$ cat config.mk
export PLATFORM = asap7
export DESIGN_NAME = dmem_arbiter
export DESIGN_NICKNAME = d
export VERILOG_FILES = /design/src/rtl/dmem_arb_pkg.sv /design/src/rtl/dmem_arb_pick.sv /design/src/rtl/dmem_arbiter.sv
export SDC_FILE = /design/constraint.sdc
export NUM_CORES = 1
export LEC_CHECK = 0
export BUFFER_PORTS_ARGS = -buffer_cell BUFx2_ASAP7_75t_R
export CORE_ASPECT_RATIO = 2
export CORE_MARGIN = 1
export CORE_UTILIZATION = 30
export CORNER = BC
export CTS_BUF_LIST = BUFx16f_ASAP7_75t_R
export CTS_CLUSTER_SIZE = 10
export DETAILED_ROUTE_END_ITERATION = 7
export HOLD_SLACK_MARGIN = 12.0
export SLEW_MARGIN = 20
export SYNTH_ARGS = -nofsm -noshare
export SYNTH_HDL_FRONTEND = slang
export SYNTH_SLANG_ARGS = --single-unit
export TNS_END_PERCENT = 5
$ cat constraint.sdc
# times in ps, capacitances in fF
create_clock -name clk -period 540 [get_ports clk]
set_clock_uncertainty 15 [all_clocks]
set_input_delay 27 -clock clk [delete_from_list [all_inputs] [get_ports clk]]
set_output_delay 27 -clock clk [all_outputs]
set_load 2 [all_outputs]
$ cat src/rtl/dmem_arb_pkg.sv
// dmem_arb_pkg: shared types and constants for the data-memory arbiter.
//   arb_state_t    - ownership state (IDLE, OWN0, OWN1)
//   PORT0/PORT1    - requester indices into the two-bit request/grant vectors
//   LOCK_MAX_DEF   - default maximum consecutive locked grants per owner
//   STARVE_MAX_DEF - default port-1 loss count before a forced port-1 win
//   misaligned()   - true when a byte address is not word aligned
package dmem_arb_pkg;

    typedef enum logic [1:0] {
        IDLE = 2'd0,
        OWN0 = 2'd1,
        OWN1 = 2'd2
    } arb_state_t;

    localparam int unsigned PORT0 = 0;
    localparam int unsigned PORT1 = 1;

    localparam int unsigned LOCK_MAX_DEF   = 4;
    localparam int unsigned STARVE_MAX_DEF = 3;

    function automatic logic misaligned(input logic [1:0] lsb);
        return lsb != 2'b00;
    endfunction

endpackage

$ cat src/rtl/dmem_arb_pick.sv
// dmem_arb_pick: combinational two-way picker.
//   req[1:0] - eligible requests (already masked for alignment/ownership)
//   pri      - 0: port 0 wins a tie, 1: port 1 wins a tie
//   gnt[1:0] - one-hot (or zero) grant
module dmem_arb_pick
    import dmem_arb_pkg::*;
(
    input  logic [1:0] req,
    input  logic       pri,
    output logic [1:0] gnt
);

    always_comb begin
        gnt = '0;
        if (req[PORT0] && (!req[PORT1] || !pri)) begin
            gnt[PORT0] = 1'b1;
        end else if (req[PORT1]) begin
            gnt[PORT1] = 1'b1;
        end
    end

endmodule

$ cat src/rtl/dmem_arbiter.sv
// dmem_arbiter: shares one single-port data memory between the CPU load/store
// stage (port 0) and the DMA/debug loader (port 1). One access per cycle,
// combinational grant, registered read data/valid, misalignment error pulse,
// and bounded locked ownership for read-modify-write sequences.
//
// Ports:
//   clk, reset                    - clock, asynchronous active-high reset
//   reqN/weN/lockN/addrN/wdataN   - per-port request, write flag, lock, address, data
//   gntN                          - access performed this cycle (combinational)
//   rvalidN/rdataN                - registered read return (rvalid one-cycle pulse)
//   errN                          - misaligned request rejected (one-cycle pulse)
//   mem_access_addr/mem_write_data/mem_write_en/mem_read_en - memory strobes
//   mem_read_data                 - combinational memory read data
//
// Build option: define DMEM_ARB_RR_EN for round-robin idle arbitration
// (no starvation counter). Default is fixed priority to port 0 with a
// STARVE_MAX anti-starvation override for port 1.
module dmem_arbiter
    import dmem_arb_pkg::*;
#(
    parameter int unsigned ADDR_W     = 32,
    parameter int unsigned DATA_W     = 32,
    parameter int unsigned LOCK_MAX   = LOCK_MAX_DEF,
    parameter int unsigned STARVE_MAX = STARVE_MAX_DEF
) (
    input  logic              clk,
    input  logic              reset,
    input  logic              req0,
    input  logic              req1,
    input  logic              we0,
    input  logic              we1,
    input  logic              lock0,
    input  logic              lock1,
    input  logic [ADDR_W-1:0] addr0,
    input  logic [ADDR_W-1:0] addr1,
    input  logic [DATA_W-1:0] wdata0,
    input  logic [DATA_W-1:0] wdata1,
    output logic              gnt0,
    output logic              gnt1,
    output logic              rvalid0,
    output logic              rvalid1,
    output logic [DATA_W-1:0] rdata0,
    output logic [DATA_W-1:0] rdata1,
    output logic              err0,
    output logic              err1,
    output logic [ADDR_W-1:0] mem_access_addr,
    output logic [DATA_W-1:0] mem_write_data,
    output logic              mem_write_en,
    output logic              mem_read_en,
    input  logic [DATA_W-1:0] mem_read_data
);

    localparam int unsigned  LCW         = $clog2(LOCK_MAX + 1);
    localparam logic [LCW-1:0] LOCK_LAST = LCW'(LOCK_MAX - 1);
    // With LOCK_MAX of 1 a locked grant is already the last one, so ownership
    // is never entered; the grant is treated as an immediate release.
    localparam logic         LOCK_SINGLE = (LOCK_MAX <= 1);

    arb_state_t     state_q;
    logic [LCW-1:0] lock_q;

    logic mis0, mis1, v0, v1;
    logic [1:0] mreq, pick_gnt;
    logic pri;
    logic lock_last;
    logic take0, take1, rel0, rel1;

    assign mis0 = req0 & misaligned(addr0[1:0]);
    assign mis1 = req1 & misaligned(addr1[1:0]);
    assign v0   = req0 & ~mis0;
    assign v1   = req1 & ~mis1;

    // While a port owns the memory, the other port's request is masked out.
    always_comb begin
        mreq = '0;
        case (state_q)
            IDLE:    begin mreq[PORT0] = v0; mreq[PORT1] = v1; end
            OWN0:    mreq[PORT0] = v0;
            OWN1:    mreq[PORT1] = v1;
            default: mreq = '0;
        endcase
    end

    dmem_arb_pick u_pick (
        .req (mreq),
        .pri (pri),
        .gnt (pick_gnt)
    );

    assign gnt0 = pick_gnt[PORT0] & ~reset;
    assign gnt1 = pick_gnt[PORT1] & ~reset;

    assign lock_last = (state_q == IDLE) ? LOCK_SINGLE : (lock_q == LOCK_LAST);
    assign take0 = gnt0 & lock0 & (state_q == IDLE) & ~LOCK_SINGLE;
    assign take1 = gnt1 & lock1 & (state_q == IDLE) & ~LOCK_SINGLE;
    // Release of a locked sequence: hands tie priority to the other port.
    assign rel0  = gnt0 & ((state_q == OWN0) ? (~lock0 | lock_last) : (lock0 & LOCK_SINGLE));
    assign rel1  = gnt1 & ((state_q == OWN1) ? (~lock1 | lock_last) : (lock1 & LOCK_SINGLE));

    always_comb begin
        mem_access_addr = '0;
        mem_write_data  = '0;
        mem_write_en    = 1'b0;
        mem_read_en     = 1'b0;
        if (gnt0) begin
            mem_access_addr = addr0;
            mem_write_data  = wdata0;
            mem_write_en    = we0;
            mem_read_en     = ~we0;
        end else if (gnt1) begin
            mem_access_addr = addr1;
            mem_write_data  = wdata1;
            mem_write_en    = we1;
            mem_read_en     = ~we1;
        end
    end

`ifdef DMEM_ARB_RR_EN
    // Last granted port loses the next tie; also covers the post-lock handoff
    // since the releasing owner was the last port granted.
    logic last1_q;

    assign pri = ~last1_q;

    always_ff @(posedge clk or posedge reset) begin
        if (reset) begin
            last1_q <= 1'b1;
        end else if (gnt0) begin
            last1_q <= 1'b0;
        end else if (gnt1) begin
            last1_q <= 1'b1;
        end
    end
`else
    localparam int unsigned      SCW        = $clog2(STARVE_MAX + 1);
    localparam logic [SCW-1:0]   STARVE_LIM = SCW'(STARVE_MAX);

    logic [SCW-1:0] starve_q;
    logic           fav1_q;
    logic           starve_hit;

    assign starve_hit = (starve_q == STARVE_LIM);
    assign pri        = starve_hit | fav1_q;

    // fav1_q carries the post-lock handoff until the next contended idle cycle.
    always_ff @(posedge clk or posedge reset) begin
        if (reset) begin
            starve_q <= '0;
            fav1_q   <= 1'b0;
        end else begin
            if (gnt1) begin
                starve_q <= '0;
            end else if (state_q == IDLE && v1 && !starve_hit) begin
                starve_q <= starve_q + SCW'(1);
            end

            if (rel0) begin
                fav1_q <= 1'b1;
            end else if (rel1) begin
                fav1_q <= 1'b0;
            end else if (state_q == IDLE && v0 && v1) begin
                fav1_q <= 1'b0;
            end
        end
    end
`endif

    always_ff @(posedge clk or posedge reset) begin
        if (reset) begin
            state_q <= IDLE;
            lock_q  <= '0;
            rvalid0 <= 1'b0;
            rvalid1 <= 1'b0;
            rdata0  <= '0;
            rdata1  <= '0;
            err0    <= 1'b0;
            err1    <= 1'b0;
        end else begin
            rvalid0 <= gnt0 & ~we0;
            rvalid1 <= gnt1 & ~we1;
            if (gnt0 && !we0) rdata0 <= mem_read_data;
            if (gnt1 && !we1) rdata1 <= mem_read_data;
            err0 <= mis0;
            err1 <= mis1;

            case (state_q)
                IDLE: begin
                    if (take0) begin
                        state_q <= OWN0;
                        lock_q  <= LCW'(1);
                    end else if (take1) begin
                        state_q <= OWN1;
                        lock_q  <= LCW'(1);
                    end
                end
                OWN0: begin
                    if (rel0) begin
                        state_q <= IDLE;
                        lock_q  <= '0;
                    end else if (gnt0) begin
                        lock_q  <= lock_q + LCW'(1);
                    end
                end
                OWN1: begin
                    if (rel1) begin
                        state_q <= IDLE;
                        lock_q  <= '0;
                    end else if (gnt1) begin
                        lock_q  <= lock_q + LCW'(1);
                    end
                end
                default: begin
                    state_q <= IDLE;
                    lock_q  <= '0;
                end
            endcase
        end
    end

endmodule

# [After elaboration in Yosys (flattened, before gate mapping)]
# Cells that the tools add are included.
[totals] rom_bits=0 register_bits=76 inputBits=168 n_memories=0 output_inout_bits=136 ram_bits=0 latch_bits=0
[classes] n_mux=33 magnitude_cmp=0 multipliers=0 eq_ne=9 bitwise=24 n_div=0 add_sub_neg=2 reduce_logical=22 shifts=0
[ops] op="$mux W32" n=4
[ops] op="$mux W3" n=6
[ops] op="$mux W1" n=15
[ops] op="$and A1 B1 Y1" n=14
[ops] op="$mux W2" n=6
[ops] op="$ne A3 B3 Y1 const B" n=3
[ops] op="$pmux W3 S3" n=1
[ops] op="$logic_and A1 B1 Y1" n=7
[ops] op="$not A1 Y1" n=7
[ops] op="$pmux W2 S3" n=1
[ops] op="$reduce_and A3 Y1" n=2
[ops] op="$reduce_bool A2 Y1" n=3
[ops] op="$logic_not A1 Y1" n=5
[ops] op="$eq A2 B2 Y1 const B" n=2
[ops] op="$ne A2 B2 Y1 const B" n=2
[ops] op="$reduce_or A2 Y1" n=2
[ops] op="$add A3 B1 Y3 const B" n=1
[ops] op="$eq A3 B2 Y1 const B" n=1
[ops] op="$or A1 B1 Y1" n=3
[ops] op="$reduce_bool A3 Y1" n=1
[ops] op="$add A2 B1 Y2 const B" n=1
[ops] op="$eq A2 B1 Y1 const B" n=1
[ops] op="$logic_not A2 Y1" n=1
[ops] op="$logic_or A1 B1 Y1" n=1

# [Logic depth before layout (Yosys ltp)]
# Gate-level depths: netlist of run 1.
[logic_depth] depth_word=15 depth_mapped=8 ltp_nobuf=6

# [Cells and area by module]
# From an unflattened synthesis of run 1, not the netlist that was laid out.
[hier_totals] cells_unflattened=447 hier_area_um2=60.813
[modules_own_cells] module="dmem_arbiter" cells_each=444 area_per_inst_um2=60.536 instances=1
[modules_own_cells] module="dmem_arb_pick" cells_each=3 area_per_inst_um2=0.277 instances=1

# [Worst setup path before layout of run 1]
# No wires, ideal clock.
[synth_timing] path_type="input to register" from="input port reset" to="register lock_q[1]" path_stages=5 slack_ps=227.9 setup_time_ps=14.7 arrival_ps=282.4 required_ps=510.3 cell_sequence="INVx1 -> OAI21x1 -> AOI22x1 -> AND4x2 -> AO21x1"
[synth_via] elab_chain_cells=6
[synth_rtl] element="from (decl)" line_no="dmem_arbiter.sv:27" text="input logic reset,"
[synth_rtl] element="$not A1 Y1 (*)" line_no="dmem_arbiter.sv:90, dmem_arbiter.sv:91"
[synth_rtl] element="$and A1 B1 Y1 (on tied branches)" line_no="dmem_arbiter.sv:90, dmem_arbiter.sv:91"
[synth_rtl] element="$and A1 B1 Y1 (on tied branches) (2 in series)" line_no="dmem_arbiter.sv:94, dmem_arbiter.sv:95"
[synth_rtl] element="$ne A3 B3 Y1 (no line) / $mux W3 (equally long branches)"
[synth_rtl] element="$reduce_and A3 Y1 (no line) / $pmux W3 S3 (equally long branches)"
[synth_rtl] element="to (signal assigned)" line_no="dmem_arbiter.sv:201" text="lock_q <= lock_q + LCW'(1);"
[synth_rtl] element="to (signal assigned)" line_no="dmem_arbiter.sv:209" text="lock_q <= lock_q + LCW'(1);"
[synth_rtl] element="to (decl)" line_no="dmem_arbiter.sv:60" text="logic [LCW-1:0] lock_q;"
# Every way passes the cells marked *; elsewhere a longest branch is shown, timed or not.
# A chain may end at the register's enable or synchronous reset.

# [Final worst setup path of run 1]
[layout_timing] from="register state_q[0]" to="output port mem_access_addr[4]"
[layout_via] elab_chain_cells=10
[layout_rtl] element="from (decl)" line_no="dmem_arbiter.sv:59" text="arb_state_t state_q;"
[layout_rtl] element="from (signal assigned)" line_no="dmem_arbiter.sv:170" text="state_q <= IDLE;"
[layout_rtl] element="from (signal assigned)" line_no="dmem_arbiter.sv:189" text="state_q <= OWN0;"
[layout_rtl] element="from (signal assigned)" line_no="dmem_arbiter.sv:192" text="state_q <= OWN1;"
[layout_rtl] element="$eq A2 B2 Y1 / $logic_not A2 Y1 (equally long branches)" line_no="dmem_arbiter.sv:76" text="case (state_q)"
[layout_rtl] element="$reduce_or A2 Y1 (no line)"
[layout_rtl] element="$mux W1" line_no="dmem_arbiter.sv:76"
[layout_rtl] element="$logic_not A1 Y1" line_no="dmem_arb_pick.sv:15" text="if (req[PORT0] && (!req[PORT1] || !pri)) begin"
[layout_rtl] element="$logic_or A1 B1 Y1" line_no="dmem_arb_pick.sv:15"
[layout_rtl] element="$logic_and A1 B1 Y1" line_no="dmem_arb_pick.sv:15"
[layout_rtl] element="$mux W1" line_no="dmem_arb_pick.sv:15"
[layout_rtl] element="$and A1 B1 Y1" line_no="dmem_arbiter.sv:91" text="assign gnt1 = pick_gnt[PORT1] & ~reset;"
[layout_rtl] element="$mux W32" line_no="dmem_arbiter.sv:110" text="end else if (gnt1) begin"
[layout_rtl] element="$mux W32 (*)" line_no="dmem_arbiter.sv:105" text="if (gnt0) begin"
[layout_rtl] element="to (decl)" line_no="dmem_arbiter.sv:46" text="output logic [ADDR_W-1:0] mem_access_addr,"
# Marked as above.

==> summary.md, run 1 <==
- **status** completed
- **type of element launching the critical path** register
- **count of buffers from port buffering** 301
- **maximum count of clock buffers along a single path** 2
- **category of the worst setup path capture point** primary output
- **Final Critical Period** 361 ps
- **first-pass GRT wire length** 3150 um
- **Core Box Area** 202 um^2
- **cells after synthesis** 435
- **I/O pins** 304
- **layout net count** 1033
- **dominant synthesized flop cell** DFFASRHQNx1_ASAP7_75t_R
- **Vias** 5939
- **number of distinct library cells after synthesis** 35
- **Synth-to-Final Area Change** 57.2%
- **Synth warnings** 1
- **final hold viol count** 0
- **part of the Yosys area used for sequential elements** 0.465
- **worst reg-to-reg setup slack** 239 ps
- **final HPWL from detailed placement** 1600 um
- **Num CTS Buffers** 9
- **vias in the first global route** 5885
- **Root Buffer** BUFx16f_ASAP7_75t_R
- **number of iterations in the first detailed-routing pass** 4
- **Post-Place Cell Area** 88.5 um^2
- **cell with the biggest individual delay on the critical path** DFFASRHQNx1_ASAP7_75t_R
- **maxcap violations** 0
- **Max rail drop VDD** 5.06 mV
- **average wire per standard cell** 2.04 um
- **weighted congestion reported at the end of routability-driven placement** 0.656
- **async set or reset register ratio after synthesis** 1.00
- **Antenna Diode Count** 0
- **category of the critical setup timing path** register to primary output
- **type of the most critical hold path** input port to register
- **Syn Std Cell Area** 61.9 um^2
- **Resized Gates After CTS** 0
- **post-synthesis sequential element count** 76
- **die area** 271 um^2
- **Total Routing Usage GR** 0.0926
- **number of cells in the design after placement** 929
- **# DRC** 0
- **final-report max-slew violation count** 0
- **crit-path max cell delay** 62 ps
- **Post-Route Hold Slack** 13.6 ps
- **arrival time worst endpoint** 319 ps
- **via density per instance** 5.84
- **Cell Count, Final, Fillers Out** 1017
- **clock latency of the later-clocked register in the worst-skew pair** 38 ps
- **most frequent standard cell in the layout excluding fill and tap cells** BUFx2_ASAP7_75t_R
- **residual overflow from global routing** 0
- **simple-gate share of the synthesized area** 0.144
- **chip height** 22.3 um
- **clock-pin transition on the worst setup and hold timing paths** 9 ps
- **post-synthesis share of cell area spent on xor and xnor gates** 0
- **Routed WL** 2080 um
- **fmax** 2770 MHz
- **worst endpoint required time** 498 ps
- **clock tree from TritonCTS** done
- **# rows** 74
- **Chip Width** 12.2 um
- **setup repair after global routing missed its margin** false
- **initial cell density of the core** 0.307
- **number of levels the H-tree was split into** 3
- **final instance area** 97.3 um^2
- **Clock Sink Count** 76
- **Pwr per Cell Area** 10600 nW/um^2
- **final antenna-violating net count** 0
- **share of final-layout standard cells stronger than drive strength 1** 0.593
- **top fanout value on the critical path** 64
- **post-route clock period utilization** 0.668
- **DRC marker count from the first detailed-route iteration** 75
- **pin slew with the least headroom to its limit** 134 ps
- **Final Setup Violations** 0
- **commonest cells after routing, fill and taps aside** BUFx2_ASAP7_75t_R (372), INVx1_ASAP7_75t_R (76), DFFASRHQNx1_ASAP7_75t_R (76), TIEHIx1_ASAP7_75t_R (76), OA21x2_ASAP7_75t_R (71)
- **leakage** 50.1 nW
- **remaining max-slew budget at the tightest pin** 0.582
- **largest net degree at the start of global routing** 67
- **average instance area after synthesis** 0.142 um^2
- **post-synthesis share of cell area spent on full adders, half adders and majority gates** 0
- **utilization of the core after routing** 0.482
- **synthesized-area fraction occupied by ao, oa, aoi and oai cells** 0.281
- **Final TNS setup** 0 ps
- **cells along the critical path** NAND2x2, NOR3x1, OR3x1, INVx3, AO22x1, BUFx2
- **combinational family with the most area after synthesis** compound AO/OA/AOI/OAI gates
cells in the mapped netlist, types with 2 or more instances:
master,instances,share of area
AND2x2_ASAP7_75t_R,2,0.0028
AND3x1_ASAP7_75t_R,2,0.0028
AND4x1_ASAP7_75t_R,2,0.0033
AO21x1_ASAP7_75t_R,5,0.0071
AO22x1_ASAP7_75t_R,64,0.14
AO22x2_ASAP7_75t_R,2,0.0047
BUFx2_ASAP7_75t_R,16,0.019
BUFx3_ASAP7_75t_R,7,0.0099
BUFx6f_ASAP7_75t_R,9,0.021
DFFASRHQNx1_ASAP7_75t_R,76,0.47
INVx1_ASAP7_75t_R,76,0.054
NAND2x1_ASAP7_75t_R,3,0.0042
NOR2x1_ASAP7_75t_R,6,0.0085
OA211x2_ASAP7_75t_R,2,0.0038
OA21x2_ASAP7_75t_R,71,0.12
OAI21x1_ASAP7_75t_R,3,0.0057
OR2x2_ASAP7_75t_R,36,0.051
OR3x1_ASAP7_75t_R,34,0.048
OR3x2_ASAP7_75t_R,2,0.0033
OR3x4_ASAP7_75t_R,2,0.0042
metrics by stage:
| stage | setup slack, ps | power (mW) |
|---|---|---|
| 4_1_cts | 171 | 1.04 |
| 5_1_grt | 163 | 1.07 |
| 6_report | 179 | 1.03 |
| 3_3_place_gp | 215 | 0.777 |
| 2_1_floorplan | 228 | 0.631 |
| 3_5_place_dp | 215 | 0.777 |
path summary, 6_finish.rpt:
check / startpoint / to / cells past startpoint
min in group asynchronous: reset / state_q[0]$_DFFE_PP0P_ / 4
min reg2reg: rdata0[22]$_DFFE_PP0P_ / rdata0[22]$_DFFE_PP0P_ / 2
min: mem_read_data[19] / rdata1[19]$_DFFE_PP0P_ / 4
max reg2reg: state_q[0]$_DFFE_PP0P_ / rdata0[3]$_DFFE_PP0P_ / 5
max: state_q[0]$_DFFE_PP0P_ / mem_access_addr[4] / 6
max in group asynchronous: reset / rdata0[7]$_DFFE_PP0P_ / 5
cell type report:
class                           count  area (um^2)
Inverter                           78         3.50
Multi-Input combinational cell    246         26.3
Clock inverter                      6        0.408
Tap cell                          148         4.32
Sequential cell                    76         28.8
Fill cell                        1042          104
Clock buffer                        9         2.89
Timing Repair Buffer              376         27.7
Tie cell                           78         3.41
flip-flops by register name, summed over array words and instances (netlist names):
name,flops
err0,1
rdata1,32
err1,1
rvalid0,1
starve_q,2
state_q,2
rvalid1,1
rdata0,32
lock_q,3
fav1_q,1
worst max-delay path: cells and delay by family, from the launching register on:
family / cells / cell delay [ps]
DFF: 1 / 62
AOI/OAI and AO/OA: 1 / 28
buffers and inverters: 2 / 74
and+or+nand+nor: 3 / 97
power by group:
part / total [mW] / leakage [nW] / switching, mW / internal [mW]
combinational: 0.421 / 37.9 / 0.199 / 0.221
clock: 0.248 / 3.20 / 0.0924 / 0.155
sequential: 0.363 / 9.03 / 0.0334 / 0.330
total: 1.03 / 50.1 / 0.325 / 0.706
layer usage:
metal	up-vias	wire length [um]	track usage	share of wire
M4	90	323	0.0656	0.16
M7	-	0	0	0
M1	2250	-	-	-
M6	0	0	0	0
M2	3116	678	0.171	0.33
M5	0	101	0.0387	0.049
M3	483	973	0.182	0.47
cells by family after synthesis:
| kind of cell | after synthesis |
|---|---|
| compound gates | 150 |
| buf+inv | 111 |
| flops | 76 |
| other cells | 2 |
| simple gates | 96 |
timing repair:
item,4_1_cts,5_1_grt
endpoints found under the hold margin,90,0
hold buffers,71,0
setup buffers,0,0
(Power assumes the default switching activity.)
==> run 2, diff against run 1 <==
- clock period: 540 -> 300 ps (I/O delays scaled with it)
==> run 2 against run 1 <==
  * Setup slack worse by 170 ps
  * Critical endpoint is now mem_access_addr[25]
  * Largest power group unchanged
  * Design area grew 4.0%
  * Total power is 82% higher
==> summary.md, run 2 (synthesized netlist as in run 1, its figures left out) <==
- **final-report max-slew violation count** 0
- **clock-pin transition on the worst setup and hold timing paths** 8 ps
- **Cell Count, Final, Fillers Out** 1068
- **final hold viol count** 0
- **Num CTS Buffers** 9
- **area of combinational cells with multiple inputs** 26.4 um^2
- **share of final-layout standard cells stronger than drive strength 1** 0.614
- **status** completed
- **worst hold start** we1
- **arrival time worst endpoint** 264 ps
- **beginning of the worst register-to-register path** starve_q[0]$_DFFE_PP0P_
- **pin slew with the least headroom to its limit** 219 ps
- **initial cell density of the core** 0.307
- **fmax** 3400 MHz
- **reg2reg end** rdata1[8]$_DFFE_PP0P_
- **most frequent standard cell in the layout excluding fill and tap cells** BUFx2_ASAP7_75t_R
- **largest net degree at the start of global routing** 77
- **type of the most critical hold path** input port to register
- **category of the critical setup timing path** register to primary output
- **maximum count of clock buffers along a single path** 2
- **Routed WL** 2220 um
- **# rows** 74
- **cells along the critical path** OA21x2, AND4x1, NOR2x1, BUFx3, AO22x1, BUFx2
- **worst hold endpoint** rvalid1$_DFF_PP0_
- **number of iterations in the first detailed-routing pass** 3
- **Sequential cell area** 28.8 um^2
- **remaining max-slew budget at the tightest pin** 0.314
- **Vias** 6251
- **final HPWL from detailed placement** 1690 um
- **final instance area** 101 um^2
- **clock latency of the later-clocked register in the worst-skew pair** 38 ps
- **Regs by FF count** rdata0: 32 flops, rdata1: 32 flops, lock_q: 3 flops
- **residual overflow from global routing** 0
- **Post-Route Hold Slack** 13.4 ps
- **fraction of power consumed by the clock network** 0.239
- **Final Critical Period** 294 ps
- **Final TNS setup** 0 ps
- **Core Box Area** 202 um^2
- **Root Buffer** BUFx16f_ASAP7_75t_R
- **top fanout value on the critical path** 66
- **vias in the first global route** 6110
- **Clock Sink Count** 76
- **category of the worst setup path capture point** primary output
- **Post-Place Cell Area** 88.9 um^2
- **worst slack at placement** 24.4 ps
- **average wire per standard cell** 2.08 um
- **Synth-to-Final Area Change** 63.5%
- **Total Routing Usage GR** 0.0971
- **via density per instance** 5.85
- **Pwr per Cell Area** 18500 nW/um^2
- **clock tree from TritonCTS** done
- **setup repair after global routing missed its margin** false
- **type of element launching the critical path** register
- **number of cells in the design after placement** 932
- **number of levels the H-tree was split into** 3
- **final antenna-violating net count** 0
- **Hold Path Stages** 3
- **DRC marker count from the first detailed-route iteration** 110
- **die area** 271 um^2
- **Chip Width** 12.2 um
- **Comb pwr share** 0.416
- **Psw** 0.593 mW
- **# DRC** 0
- **Switching Fraction** 0.316
- **total power of the final layout** 1.87 mW
- **power share of the sequential group** 0.345
- **utilization of the core after routing** 0.502
- **leakage** 54.5 nW
- **number of fillers in the final layout** 1066
- **cell-internal power** 1.28 mW
- **crit-path max cell delay** 48 ps
- **Antenna Diode Count** 0
- **worst reg-to-reg setup slack** 53 ps
- **count of buffers from port buffering** 301
- **layout net count** 1083
- **chip height** 22.3 um
- **final worst-path setup slack** 5.90 ps
- **number of cells traversed by the worst register-to-register path** 5
- **cell with the biggest individual delay on the critical path** DFFASRHQNx1_ASAP7_75t_R
- **Final Setup Violations** 0
- **maxcap violations** 0
- **first-pass GRT wire length** 3280 um
- **worst endpoint required time** 270 ps
- **post-route clock period utilization** 0.980
- **Max rail drop VDD** 8.08 mV
- **I/O pins** 304
- **commonest cells after routing, fill and taps aside** BUFx2_ASAP7_75t_R (419), INVx1_ASAP7_75t_R (78), DFFASRHQNx1_ASAP7_75t_R (76), TIEHIx1_ASAP7_75t_R (76), OA21x2_ASAP7_75t_R (71)
- **weighted congestion reported at the end of routability-driven placement** 0.715
[run 2: cell types whose count changed in the layout (fill, tap and decap cells not counted), sizes merged]
| cell | delta |
|---|---|
| BUF | +49 |
| CKINVDC | +1 |
| OR3 | +1 |
[run 2: how the worst max path moves through the flow]
| stage | startpoint | to | slack [ps] |
|---|---|---|---|
| finish | starve_q[0]$_DFFE_PP0P_ | mem_access_addr[25] | 6 |
| global route | starve_q[0]$_DFFE_PP0P_ | mem_write_data[14] | 2 |
| CTS | starve_q[0]$_DFFE_PP0P_ | mem_read_en | 0.2 |
| detailed placement | state_q[0]$_DFFE_PP0P_ | mem_read_en | 24 |
| floorplan | reset | lock_q[1]$_DFFE_PP0P_ | 92 |
| global placement | state_q[0]$_DFFE_PP0P_ | mem_read_en | 25 |
[run 2: routing by layer]
metal | routed length [um] | global-route usage
M3 | 1030 | 0.189
M4 | 364 | 0.0771
M6 | 1 | 0
M2 | 732 | 0.176
M7 | 18 | 0.00714
M5 | 80 | 0.0330
[run 2: cell type report]
| class | instances | share of cell area |
|---|---|---|
| Timing Repair Buffer | 425 | 0.308 |
| Sequential cell | 76 | 0.285 |
| Multi-Input combinational cell | 247 | 0.261 |
| Tap cell | 148 | 0.0426 |
| Inverter | 78 | 0.0371 |
| Tie cell | 78 | 0.0337 |
| Clock buffer | 9 | 0.0285 |
| Clock inverter | 7 | 0.00432 |
[run 2: repair_timing]
action / CTS / global route
setup endpoints to repair: 65 / 2
cloned: 0 / 1
resized for setup: 4 / 2
pin swaps: 0 / 1
endpoints found under the hold margin: 148 / 6
setup buffers: 1 / 0
hold buffers: 117 / 1
[run 2: worst max-delay path: cells and delay by family, from the launching register on]
family	cells	cell delay [ps]
AND/OR/NAND/NOR	2	49
flip-flops	1	48
AO/OA/AOI/OAI	2	56
buffers and inverters	2	54
[run 2: power by group through the flow]
stage	sequential (mW)	clock, mW	combinational, mW
after detailed placement	0.657	0	0.743
after floorplan	0.647	0	0.487
after global placement	0.656	0	0.744
after CTS	0.647	0.455	0.783
final	0.647	0.448	0.779
after global routing	0.654	0.468	0.815
==> run 3, diff against run 2 <==
- clock period: 300 -> 249 ps (I/O delays scaled with it)
==> run 3 against run 2 <==
  * Sequential share of layout area is 1.2 points lower
  * Die area unchanged
  * Combinational power grew 28%
  * Design area up 4.4%
  * Wire length down 3.0%
  * Total power is 25% higher
  * Critical path depth grew 1
  * Register-to-register slack got worse by 48 ps
  * Sequential cell count did not move
  * Worst hold slack improved by 0.51 ps
  * Count of clock-buffer cells in the layout unchanged
  * Non-clock buffer count rose by 49
  * Largest cell class unchanged
==> summary.md, run 3 (synthesized netlist as in run 1, its figures left out) <==
- **status** completed
- **remaining max-slew budget at the tightest pin** 0.568
- **amount of wire on M3 after detailed routing** 1000 um
- **Clock Sink Count** 76
- **Vias** 6366
- **final hold viol count** 0
- **area of combinational cells with multiple inputs** 26.4 um^2
- **type of the most critical hold path** input port to register
- **number of cells in the design after placement** 937
- **Pwr per Cell Area** 22100 nW/um^2
- **residual overflow from global routing** 0
- **final antenna-violating net count** 0
- **final HPWL from detailed placement** 1590 um
- **average wire per standard cell** 1.93 um
- **Root Buffer** BUFx16f_ASAP7_75t_R
- **Final Critical Period** 249 ps
- **worst endpoint required time** 222 ps
- **clock latency of the later-clocked register in the worst-skew pair** 38 ps
- **setup repair after global routing missed its margin** true
- **routed length on M4** 341 um
- **number of levels the H-tree was split into** 3
- **category of the critical setup timing path** register to primary output
- **pin slew with the least headroom to its limit** 138 ps
- **first-pass GRT wire length** 3330 um
- **Final Setup Violations** 0
- **number of fillers in the final layout** 1075
- **Synth-to-Final Area Change** 70.8%
- **Routed WL** 2160 um
- **Antenna Diode Count** 0
- **# DRC** 0
- **Total Routing Usage GR** 0.0968
- **number of iterations in the first detailed-routing pass** 2
- **Sequential cell area** 28.8 um^2
- **Regs by FF count** rdata0: 32 flops, rdata1: 32 flops, lock_q: 3 flops
- **type of element launching the critical path** register
- **worst hold start** mem_read_data[3]
- **die area** 271 um^2
- **final instance area** 106 um^2
- **share of final-layout standard cells stronger than drive strength 1** 0.637
- **total power of the final layout** 2.34 mW
- **count of buffers from port buffering** 301
- **post-route clock period utilization** 0.999
- **arrival time worst endpoint** 221 ps
- **fmax** 4020 MHz
- **maxcap violations** 0
- **vias in the first global route** 6368
- **I/O pins** 304
- **category of the worst setup path capture point** primary output
- **Max rail drop VDD** 10.4 mV
- **final-report max-slew violation count** 0
- **DRC marker count from the first detailed-route iteration** 80
- **most frequent standard cell in the layout excluding fill and tap cells** BUFx2_ASAP7_75t_R
- **Post-Route Hold Slack** 14.0 ps
- **layout net count** 1133
- **clock tree from TritonCTS** done
- **Num CTS Buffers** 9
- **largest net degree at the start of global routing** 71
- **clock-pin transition on the worst setup and hold timing paths** 10 ps
- **worst hold endpoint** rdata0[3]$_DFFE_PP0P_
- **beginning of the worst register-to-register path** starve_q[1]$_DFFE_PP0P_
- **number of cells traversed by the worst register-to-register path** 8
- **commonest cells after routing, fill and taps aside** BUFx2_ASAP7_75t_R (449), INVx1_ASAP7_75t_R (77), DFFASRHQNx1_ASAP7_75t_R (76), TIEHIx1_ASAP7_75t_R (76), OA21x2_ASAP7_75t_R (71)
- **Cell Count, Final, Fillers Out** 1118
- **reg2reg end** rdata1[26]$_DFFE_PP0P_
- **# rows** 74
- **chip height** 22.3 um
- **via density per instance** 5.69
- **Post-Place Cell Area** 89.5 um^2
- **maximum count of clock buffers along a single path** 2
- **weighted congestion reported at the end of routability-driven placement** 0.596
- **utilization of the core after routing** 0.524
- **worst reg-to-reg setup slack** 5 ps
- **Core Box Area** 202 um^2
- **initial cell density of the core** 0.307
- **leakage** 58.8 nW
- **Chip Width** 12.2 um
- **wire length the detailed router placed on M2** 720 um
- **Hold Path Stages** 5
- **top fanout value on the critical path** 24
[run 3: cell types whose count changed in the layout (fill, tap and decap cells not counted), moves of 2 or more]
cell	previous run	this run
BUFx3_ASAP7_75t_R	4	17
BUFx12f_ASAP7_75t_R	0	2
INVx3_ASAP7_75t_R	0	2
INVx4_ASAP7_75t_R	1	4
BUFx2_ASAP7_75t_R	419	449
BUFx6f_ASAP7_75t_R	2	5
[run 3: timing repair]
item                                    CTS  global route
pin swaps                                 4             2
endpoints found under the setup margin   64            70
setup buffers                             5             0
hold endpoints to repair                151             0
gates resized for setup                  16            10
hold buffers                            157             0
gates cloned                              3             0
[run 3: worst max path at each step]
stage	slack, ps	startpoint	to
CTS	-3	starve_q[1]$_DFFE_PP0P_	mem_access_addr[7]
finish	0.2	starve_q[1]$_DFFE_PP0P_	mem_access_addr[25]
global route	-7	state_q[0]$_DFFE_PP0P_	mem_write_data[16]
detailed placement	23	starve_q[0]$_DFFE_PP0P_	rdata0[12]$_DFFE_PP0P_
floorplan	42	state_q[0]$_DFFE_PP0P_	rdata1[10]$_DFFE_PP0P_
global placement	25	starve_q[0]$_DFFE_PP0P_	rdata0[12]$_DFFE_PP0P_
[run 3: per-layer routing]
layer	up-vias	share of wire	track usage
M7	-	0	0
M6	0	0	0
M5	0	0.044	0.0352
M4	81	0.16	0.0711
M3	497	0.46	0.190
M2	3337	0.33	0.181
M1	2451	-	-
[run 3: critical path, cell delays in order, from the launching register on]
cell	delay [ps]
DFFASRHQNx1_ASAP7_75t_R	45
OA21x2_ASAP7_75t_R	23
NOR3x1_ASAP7_75t_R	13
OR3x2_ASAP7_75t_R	33
INVx4_ASAP7_75t_R	12
BUFx6f_ASAP7_75t_R	19
AO22x1_ASAP7_75t_R	17
BUFx2_ASAP7_75t_R	16
[run 3: layout make-up]
cell class	instances	share of cell area
Tap cell	148	0.0408
Clock inverter	7	0.00496
Sequential cell	76	0.272
Tie cell	78	0.0323
Clock buffer	9	0.0273
Timing Repair inverter	2	0.00124
Inverter	78	0.0338
Multi-Input combinational cell	246	0.250
Timing Repair Buffer	474	0.337
[run 3: report_power, final]
part           switching, mW  internal (mW)
Sequential            0.0632          0.714
Clock                  0.215          0.341
Combinational          0.463          0.539
Total                  0.741           1.59
[run 3: per-stage QoR]
stage,setup TNS [ps],setup WS [ps]
2_1_floorplan,0,41.9
3_3_place_gp,0,24.9
3_5_place_dp,0,22.8
4_1_cts,-27.8,-3.20
5_1_grt,-245,-7.06
6_report,0,0.228
